**config.mk**
```make
export PLATFORM = ihp-sg13g2
export DESIGN_NAME = fsm_host_bridge
export DESIGN_NICKNAME = d
export VERILOG_FILES = /design/src/rtl/fsm_host_bridge.sv
export SDC_FILE = /design/constraint.sdc
export NUM_CORES = 1
export LEC_CHECK = 0
export BUFFER_PORTS_ARGS = -buffer_cell sg13g2_buf_2
export CAP_MARGIN = 15
export CORE_MARGIN = 24
export CORE_UTILIZATION = 25
export CTS_BUF_LIST = sg13g2_buf_8
export CTS_CLUSTER_SIZE = 7
export DETAILED_ROUTE_END_ITERATION = 8
export MAX_ROUTING_LAYER = Metal4
export SLEW_MARGIN = 20
export SYNTH_ARGS = -nofsm -noshare
export SYNTH_HDL_FRONTEND = slang
export SYNTH_SLANG_ARGS = --single-unit
```
**constraint.sdc**
```tcl
create_clock -name clk -period 1.5 [get_ports clk]
set_input_delay 0.15 -clock clk [delete_from_list [all_inputs] [get_ports clk]]
set_output_delay 0.15 -clock clk [all_outputs]
set_load 0.05 [all_outputs]
```
**src/rtl/fsm_host_bridge.sv**
```systemverilog
// Host-side sequencer for the nibble-serial compute FSM: loads both operands, plays an
// opcode program, then reassembles the result nibble stream into a valid/ready response.
module fsm_host_bridge #(
  parameter int N       = 64,
  parameter int N_width = 4,
  parameter int P       = 8,
  parameter int TIMEOUT = 255
) (
  input  logic                   clk,
  input  logic                   rst,
  input  logic                   cmd_valid,
  output logic                   cmd_ready,
  input  logic [N-1:0]           cmd_a,
  input  logic [N-1:0]           cmd_b,
  input  logic [2*P-1:0]         cmd_ops,
  input  logic [$clog2(P+1)-1:0] cmd_op_len,
  output logic                   dut_start,
  output logic                   dut_input_enable,
  output logic [N_width-1:0]     dut_a,
  output logic [N_width-1:0]     dut_b,
  output logic [1:0]             dut_op_val,
  input  logic [N_width-1:0]     dut_out,
  input  logic                   dut_output_valid,
  output logic                   rsp_valid,
  input  logic                   rsp_ready,
  output logic [N-1:0]           rsp_data,
  output logic                   rsp_error,
  output logic                   busy
);
  localparam int NIB = N / N_width;
  localparam int CW  = $clog2(NIB) + 1;
  localparam int IW  = CW - 1;
  localparam int LW  = $clog2(P + 1);
  localparam int OW  = (P > 1) ? $clog2(P) : 1;
  localparam int TW  = $clog2(TIMEOUT + 1);

  localparam logic [CW-1:0] NIB_LAST = CW'(NIB - 1);
  localparam logic [CW-1:0] CNT_ONE  = CW'(1);
  localparam logic [LW-1:0] LEN_MAX  = LW'(P);
  localparam logic [LW-1:0] LEN_ONE  = LW'(1);
  localparam logic [OW-1:0] OP_ONE   = OW'(1);
  localparam logic [TW-1:0] T_LAST   = TW'(TIMEOUT - 1);
  localparam logic [TW-1:0] T_ONE    = TW'(1);

  typedef enum logic [2:0] {IDLE, START, LOAD, RUN, WAIT, COLLECT, RESP} state_t;
  state_t state, state_next;

  logic [NIB-1:0][N_width-1:0] a_reg, b_reg, data_reg;
  logic [P-1:0][1:0]           ops_reg;
  logic [LW-1:0]               len_reg;
  logic [CW-1:0]               nib_cnt;
  logic [OW-1:0]               op_idx;
  logic [TW-1:0]               wait_cnt;
  logic [IW-1:0]               nib_idx;
  logic                        run_last;

  assign nib_idx  = nib_cnt[IW-1:0];
  assign run_last = (LW'(op_idx) == len_reg - LEN_ONE);
  assign rsp_data = data_reg;

  always_ff @(posedge clk or negedge rst) begin
    if (!rst) state <= IDLE;
    else      state <= state_next;
  end

  always_comb begin
    state_next = state;
    case (state)
      IDLE:    if (cmd_valid) state_next = START;
      START:   state_next = LOAD;
      LOAD:    if (nib_cnt == NIB_LAST) state_next = (len_reg == '0) ? WAIT : RUN;
      RUN:     if (run_last) state_next = WAIT;
      WAIT: begin
        if (dut_output_valid)       state_next = COLLECT;
        else if (wait_cnt == T_LAST) state_next = RESP;
      end
      COLLECT: if (!dut_output_valid || nib_cnt == NIB_LAST) state_next = RESP;
      RESP:    if (rsp_ready) state_next = IDLE;
      default: state_next = IDLE;
    endcase
  end

  // Nibble counter ends COLLECT at NIB, hence its extra bit; it restarts at 1 after WAIT
  // because the nibble that ends WAIT is already result nibble 0.
  always_ff @(posedge clk or negedge rst) begin
    if (!rst) begin
      a_reg     <= '0;
      b_reg     <= '0;
      ops_reg   <= '0;
      len_reg   <= '0;
      nib_cnt   <= '0;
      op_idx    <= '0;
      wait_cnt  <= '0;
      data_reg  <= '0;
      rsp_error <= 1'b0;
    end else begin
      case (state)
        IDLE: begin
          if (cmd_valid) begin
            a_reg     <= cmd_a;
            b_reg     <= cmd_b;
            ops_reg   <= cmd_ops;
            len_reg   <= (cmd_op_len > LEN_MAX) ? LEN_MAX : cmd_op_len;
            nib_cnt   <= '0;
            op_idx    <= '0;
            wait_cnt  <= '0;
            data_reg  <= '0;
            rsp_error <= 1'b0;
          end
        end
        LOAD: nib_cnt <= (nib_cnt == NIB_LAST) ? '0 : nib_cnt + CNT_ONE;
        RUN:  op_idx <= op_idx + OP_ONE;
        WAIT: begin
          if (dut_output_valid) begin
            data_reg[0] <= dut_out;
            nib_cnt     <= CNT_ONE;
          end else if (wait_cnt == T_LAST) begin
            data_reg  <= '0;
            rsp_error <= 1'b1;
          end else begin
            wait_cnt <= wait_cnt + T_ONE;
          end
        end
        COLLECT: begin
          if (dut_output_valid) begin
            data_reg[nib_idx] <= dut_out;
            nib_cnt           <= nib_cnt + CNT_ONE;
          end else begin
            rsp_error <= 1'b1;
          end
        end
        default: ;
      endcase
    end
  end

  always_comb begin
    cmd_ready        = 1'b0;
    busy             = 1'b1;
    dut_start        = 1'b0;
    dut_input_enable = 1'b0;
    dut_a            = '0;
    dut_b            = '0;
    dut_op_val       = 2'b00;
    rsp_valid        = 1'b0;
    case (state)
      IDLE: begin
        cmd_ready = 1'b1;
        busy      = 1'b0;
      end
      START: dut_start = 1'b1;
      LOAD: begin
        dut_input_enable = 1'b1;
        dut_a            = a_reg[nib_idx];
        dut_b            = b_reg[nib_idx];
      end
      RUN:           dut_op_val = ops_reg[op_idx];
      WAIT, COLLECT: dut_op_val = 2'b01;
      RESP:          rsp_valid = 1'b1;
      default: ;
    endcase
  end

endmodule

```
# After elaboration in Yosys (flattened, before gate mapping)
# Cells that the tools add are included.
# Widths: inputs -> output; s select.
word_totals:
  latchBits: 0
  memories: 0
  out_inout_bits: 80
  inputBits: 157
  regBits: 232
  rom_bits: 0
  mem_bits_rw: 0
classes:
  n_addsub: 4
  n_bitwise: 0
  n_reduce_logical: 18
  magnitude_cmp: 4
  n_mul: 0
  n_div: 0
  n_mux: 49
  shifts: 0
  n_eq_ne: 21
ops:
  columns: ["cell", "n"]
  rows:
  - ["$mux 64", 3]
  - ["$pmux 64 s3", 1]
  - ["$bwmux 64", 1]
  - ["$mux 60", 1]
  - ["$bmux 4 s4", 2]
  - ["$mux 4", 7]
  - ["$mux 3", 9]
  - ["$mux 8", 3]
  - ["$ne 2x2->1 const B", 11]
  - ["$pmux 3 s7", 1]
  - ["$mux 5", 4]
  - ["$pmux 5 s4", 1]
  - ["$demux 4 s4", 1]
  - ["$pmux 8 s2", 1]
  - ["$reduce_and 4->1", 3]
  - ["$reduce_and 5->1", 2]
  - ["$eq 3x3->1 const B", 3]
  - ["$mux 1", 9]
  - ["$add 8x1->8 const B", 1]
  - ["$eq 8x8->1 const B", 1]
  - ["$bmux 2 s3", 1]
  - ["$eq 3x2->1 const B", 2]
  - ["$pmux 3 s2", 1]
  - ["$reduce_and 6->1", 1]
  - ["24 further kinds", 26]

# Depth between registers and ports, before layout
# Gate-level depths: netlist of the first run.
depth:
  word_depth: 7
  depth_mapped: 8

# Worst setup path after synthesis of the first run
# No wires, ideal clock.
synth_path:
  path_type: "reg-to-reg"
  start: "register state[1]"
  end: "register a_reg[12] (netlist bit)"
  slack_ns: 0.052
  path_stages_with_launch: 8
  arrival_ns: 1.326
  synth_period_minus_slack_ns: 1.448
  path_buffers: 4
  cell_sequence: "dfrbpq_1 > buf_8 > nor3_2 > and2_1 > buf_2 > buf_4 > buf_2 > mux2_1"
synth_between:
  elab_chain_cells: 2
synth_rtl:
  columns: ["item", "line", "text"]
  rows:
  - ["start: declaration", "46", "state_t state, state_next;"]
  - ["start signal: assignment", "63", "else state <= state_next;"]
  - ["$logic_not 3->1", "97", "case (state)"]
  - ["$reduce_and 2->1 (no line)", null, null]
  - ["end signal: assignment", "100", "a_reg <= cmd_a;"]
  - ["end: declaration", "48", "logic [NIB-1:0][N_width-1:0] a_reg, b_reg, data_reg;"]
# Every way passes these cells.
# A chain may end at the register's enable or synchronous reset.

# Final worst setup path of the first run
layout_path:
  start: "register nib_cnt[0]"
  end: "output port dut_b[3]"
layout_between:
  elab_chain_cells: 3
layout_rtl:
  columns: ["item", "line", "text"]
  rows:
  - ["start: declaration", "51", "logic [CW-1:0] nib_cnt;"]
  - ["start signal: assignment", "111", "LOAD: nib_cnt <= (nib_cnt == NIB_LAST) ? '0 : nib_cnt + CNT_ONE;"]
  - ["start signal: assignment", "127", "nib_cnt <= nib_cnt + CNT_ONE;"]
  - ["$bmux 4 s4", "155", "dut_b = b_reg[nib_idx];"]
  - ["$mux 4 (implied by the code)", "155", null]
  - ["$mux 4", "146", "case (state)"]
  - ["end: declaration", "20", "output logic [N_width-1:0] dut_b,"]
# Every way passes these cells. The select of a mux whose other input is x is not followed.

==> results.ini, run 1 <==
[run_status]
status=finished with violations
violations=negative setup slack

[global_route]
grt_pass1_wl_um=69730
grt_max_degree=9
antenna_found_initial=0
grt_pass1_vias=8603
track_usage_pct=7.960
grt_overflow_total=0

[synthesis]
synth_flop_cell=dfrbpq_1
syn_area_per_cell_um2=23.40
synth_top_area_share_pct=57.35
synth_warnings=1
synth_area_leaders=dfrbpq_1 (57%), mux2_1 (13%), mux4_1 (8.5%)
yosysTopAreaCell=dfrbpq_1
ys_top_cells_by_count=dfrbpq_1 (232), mux2_1 (146), nor2_1 (75)
syn_area_mm2=0.01982
syn_nets=1004
synthesis.instances=847
ys_seq_area_share_pct=57.35
ys_ff_latch=232
yosys.cell_types.count=36
synth_most_common_cell=dfrbpq_1

[worst_setup_path]
crit_fanout=6
crit_family=multiplexers
worst-r2r-setup-slack_ns=0.07
regToRegEndpoint=rsp_data[48]
endpoint_kind=primary output
slowest_delay_ns=0.27
crit_type=flop to primary output
crit_slowest_cell=dfrbpq_2
path_cells=buf_8 > buf_16 > mux4_1 > mux4_1 > and2_1 > buf_8
critPathBufInv=3
cp.arrival_ns=1.41
r2r_cells=8
timing.rr.start=wait_cnt[0]
start_kind=flop
cp.required_ns=1.35

[timing]
post-route-min-period_ns=1.559
drv_slew=0
finalCritPeriodShare_pct=103.9
relSlewSlack_pct=87.03
hold_slack_ns=0.03439
worstMarginPinSlew_ns=0.3252
fin_ws_ns=-0.05898
finalHoldViolCount=0
fin_skew_ns=0.01810
fmax_mhz=641.4
drv_fanout=0
rsz0062_at_grt=true
setup_viol=7

[drt]
ant_nets=0
vias=7911
viasPerCell=6.329
wirelength_um=48580
firstDrtPassIters=4
drt_iter0_markers=392
routedWlPerCell_um=38.86
drc=0

[clocking]
clkSinkCount=232
clkLatencyLatePin_ns=0.30
cts_buffers=43
clk_pin_slew_ns=0.03
clockRootBuffer=buf_8
htreeDepth=3
tritoncts=built
clockBufferDepth=3

[layout]
diodes=0
register_area_mm2=0.01138
fin_nets=1401
finalNonFillerCells=1250
final_layout_size_suffix_gt1_share_pct=30.32
stdcell_area_mm2=0.02451
multi_input_area_mm2=0.007744
fill_cells=4926
area_delta_synth_final_pct=23.70

[power_and_ir_drop]
vdd_drop_max_uv=12350
leakagePower_uw=3.500
power_uw=23870
p_per_area_mw_per_mm2=973.5

[placed_design]
dp_hpwl_um=39260
gp_congestion=0.7081
placed_area_mm2=0.02259
portBuffers=236
dp_cells=1170

[die]
die-area_mm2=0.1086
num_tap_cells=0
die_height_um=329.5
die_x_um=329.5
core.rowCount=73
start_util_pct=25.53
core_area_mm2=0.07762
ioPinCount=237

[run]
drv_cap=0

[hold_path]
hp-class=primary input to flop
hold_depth=3
hold-path-endpoint=len_reg[0]
holdCritStartpoint=cmd_op_len[0]

worst min-delay path, stage by stage:
cell and delay (ns):
buf_2 0.06, nand2b_1 0.04, o21ai_1 0.05
through the flow:
step                      setup slack [ns]  setup TNS [ns]  utilization (%)
after floorplan                    0.05217               0                -
after CTS                          -0.1363         -0.9107            31.17
after detailed placement          0.003758               0            29.10
final                             -0.05898         -0.2340            31.58
after global routing               -0.1963          -1.437            31.58
after global placement             0.03637               0            29.10
final cells by class:
type / count / share of cell area (%)
Inverter: 19 / 0.4441
Sequential cell: 232 / 46.41
Clock buffer: 49 / 4.715
Clock inverter: 2 / 0.07401
Timing Repair Buffer: 411 / 16.76
Multi-Input combinational cell: 537 / 31.59
layout by cell type, fill, tap and decap left out, types with 7 or more instances in the layout:
cell           instances
mux2_1               146
dlygate4sd3_1         12
mux4_1                44
nand4_1                8
nand2_1               33
nand2b_1               9
inv_1                 16
dfrbpq_2               7
nand2_2                9
a21o_1                67
dfrbpq_1             225
nor2_1                73
buf_2                258
and2_1                18
a21oi_1               19
buf_1                109
o21ai_1               46
buf_8                 67
buf_4                  9
per-layer routing:
metal   GRT usage [%]  up-vias  wire length, um
Metal1              -     4061                -
Metal4        0.07070        0              849
Metal5              -        -                0
Metal3          10.09      120            23440
Metal2          13.17     3730            24280
worst max-delay path by stage:
stage          startpoint        end  depth (start not counted)
6_report       nib_cnt[0]   dut_b[3]                          6
5_1_grt        nib_cnt[0]   dut_b[3]                          6
4_1_cts        nib_cnt[0]   dut_a[0]                          5
3_5_place_dp   nib_cnt[1]   dut_a[3]                          5
3_3_place_gp   nib_cnt[0]   dut_a[0]                          5
2_1_floorplan    state[1]  a_reg[12]                          7
power breakdown:
| group | total, uW | switching, uW | internal (uW) |
|---|---|---|---|
| Clock | 4150 | 1740 | 2410 |
| Sequential | 12300 | 912 | 11400 |
| Combinational | 7360 | 3190 | 4170 |
timing repair:
| item | CTS | global route |
|---|---|---|
| setup endpoints to repair | 11 | 65 |
| cloned | 0 | 0 |
| hold buffers | 3 | 9 |
| setup buffers | 7 | 11 |
| pin swaps | 1 | 9 |
| hold endpoints to repair | 3 | 9 |
| gates resized for setup | 46 | 21 |
cell families after synthesis:
family,count (synthesis),share of synthesized area [%]
simple gates,197,8.451
buf+inv,78,3.891
flops,232,57.35
xor+xnor,8,0.5860
mux,190,21.83
compound gates,142,7.892
(Power assumes the default switching activity.)
==> inputs of run 2 (changes only) <==
==> constraint.sdc (replaced) <==
create_clock -name clk -period 1.88 [get_ports clk]
set_input_delay 0.188 -clock clk [delete_from_list [all_inputs] [get_ports clk]]
set_output_delay 0.188 -clock clk [all_outputs]
set_load 0.05 [all_outputs]
==> run 2 against run 1 <==
Effect of this change:
- the run now ends clean
- sequential cell count unchanged
- sequential power shrank 20%
- register-to-register slack better by 0.14 ns
- die area did not move
- critical path type unchanged
==> results.ini, run 2 (synthesized netlist as in run 1, its figures left out) <==
[timing]
worstMarginPinSlew_ns=0.4264
rsz0062_at_grt=false
drv_fanout=0
fmax_mhz=580.7
fin_ws_ns=0.1579
setup_viol=0
finalHoldViolCount=0
drv_slew=0
relSlewSlack_pct=83.00
finalCritPeriodShare_pct=91.60
fin_skew_ns=0.01628
post-route-min-period_ns=1.722

[worst_setup_path]
cpMostUsedCell=mux4_1
crit_fanout=8
timing.rr.start=state[2]
start_kind=flop
endpoint_kind=primary output
slowest_delay_ns=0.28
crit_type=flop to primary output
crit_slowest_cell=mux4_1
path_cells=buf_8 > buf_4 > mux4_1 > mux4_1 > and2_1 > buf_2
cp.required_ns=1.69
crit_start=nib_cnt[0]
cp.arrival_ns=1.53

[global_route]
grt_overflow_total=0
antenna_found_initial=0
grt_pass1_wl_um=69590
track_usage_pct=7.975
grt_pass1_vias=8601
grt_max_degree=9

[placed_design]
gp_congestion=0.7084
placed_area_mm2=0.02234
dp_slack_ns=-0.02615
dp_hpwl_um=39360
portBuffers=236

[clocking]
clkSinkCount=232
htreeDepth=3
cts_buffers=43
clk_pin_slew_ns=0.03
clkLatencyLatePin_ns=0.30
tritoncts=built
clockBufferDepth=3
clockRootBuffer=buf_8

[layout]
layout_commonest_cell=buf_2
final_layout_size_suffix_gt1_share_pct=28.77
area_delta_synth_final_pct=19.03
diodes=0
stdcell_area_mm2=0.02359
most-common-layout-cells=buf_2 (262), dfrbpq_1 (230), mux2_1 (146)
fin_nets=1349

[drt]
firstDrtPassIters=4
ant_nets=0
vias=7668
drt_iter0_markers=305
drc=0
wirelength_um=48230
routedWlPerCell_um=40.22
viasPerCell=6.395

[die]
die_height_um=329.5
die_x_um=329.5
start_util_pct=25.53
num_tap_cells=0
die-area_mm2=0.1086
core_area_mm2=0.07762
core.rowCount=73
ioPinCount=237

[power_and_ir_drop]
p_per_area_mw_per_mm2=782.8
leakagePower_uw=3.530
vdd_drop_max_uv=8424
power_uw=18460

[run]
drv_cap=0

[run_status]
status=completed

[hold_path]
holdCritStartpoint=cmd_a[44]
hp-class=primary input to flop

[run 2: cell count changes in the layout (fill, tap and decap cells not counted), sizes merged]
cell and change:
dlygate4sd3 -12, buf -39
[run 2: path summary, 6_finish.rpt]
kind                           endpoint  slack (ns)  depth (start not counted)
setup / recovery               dut_b[2]        0.16                          6
hold / removal                a_reg[44]        0.07                          2
setup reg to reg            ops_reg[10]        0.21                          8
hold reg to reg               rsp_error        0.30                          2
max in group asynchronous  rsp_data[15]        1.11                          5
min in group asynchronous      state[0]        0.19                          1
[run 2: area by class of cell]
class	count	area, um^2
clock buffers	50	1179
clock inverters	2	12.70
fillers	5005	54030
inverters	19	108.9
multi-input cells	537	7686
flip-flops and latches	232	11370
repair buffers	359	3231
[run 2: through the flow]
step	TNS, ns	util, %	instances	hold slack, ns
after floorplan	0	-	847	0.2787
after detailed placement	-0.1595	28.79	1146	0.2980
after CTS	0	30.34	1198	0.03607
final	0	30.39	1199	0.07477
after global routing	0	30.39	1199	0.02061
after global placement	0	28.77	1144	0.2971
[run 2: where the power goes]
| group | total, uW | switching, uW | internal [uW] |
|---|---|---|---|
| Combinational | 5370 | 2460 | 2900 |
| Sequential | 9790 | 672 | 9120 |
| Clock | 3310 | 1350 | 1960 |
[run 2: critical path: cells and delay by family, from the launching register on]
kind                   cells  cell delay, ns
AND/OR/NAND/NOR            1            0.09
multiplexers               2            0.51
flip-flops                 1            0.24
buffers and inverters      3            0.39
[run 2: routing by layer]
metal / vias to the layer above / wire length (um) / global-route usage [%]
Metal3: 111 / 23240 / 10.03
Metal4: 0 / 704 / 0.01571
Metal1: 3957 / - / -
Metal2: 3600 / 24280 / 13.34
Metal5: - / 0 / -
[run 2: what timing repair did]
item                       CTS  global route
hold buffers                 0             0
resized for setup            6             5
setup buffers                0             1
setup endpoints to repair   15            16
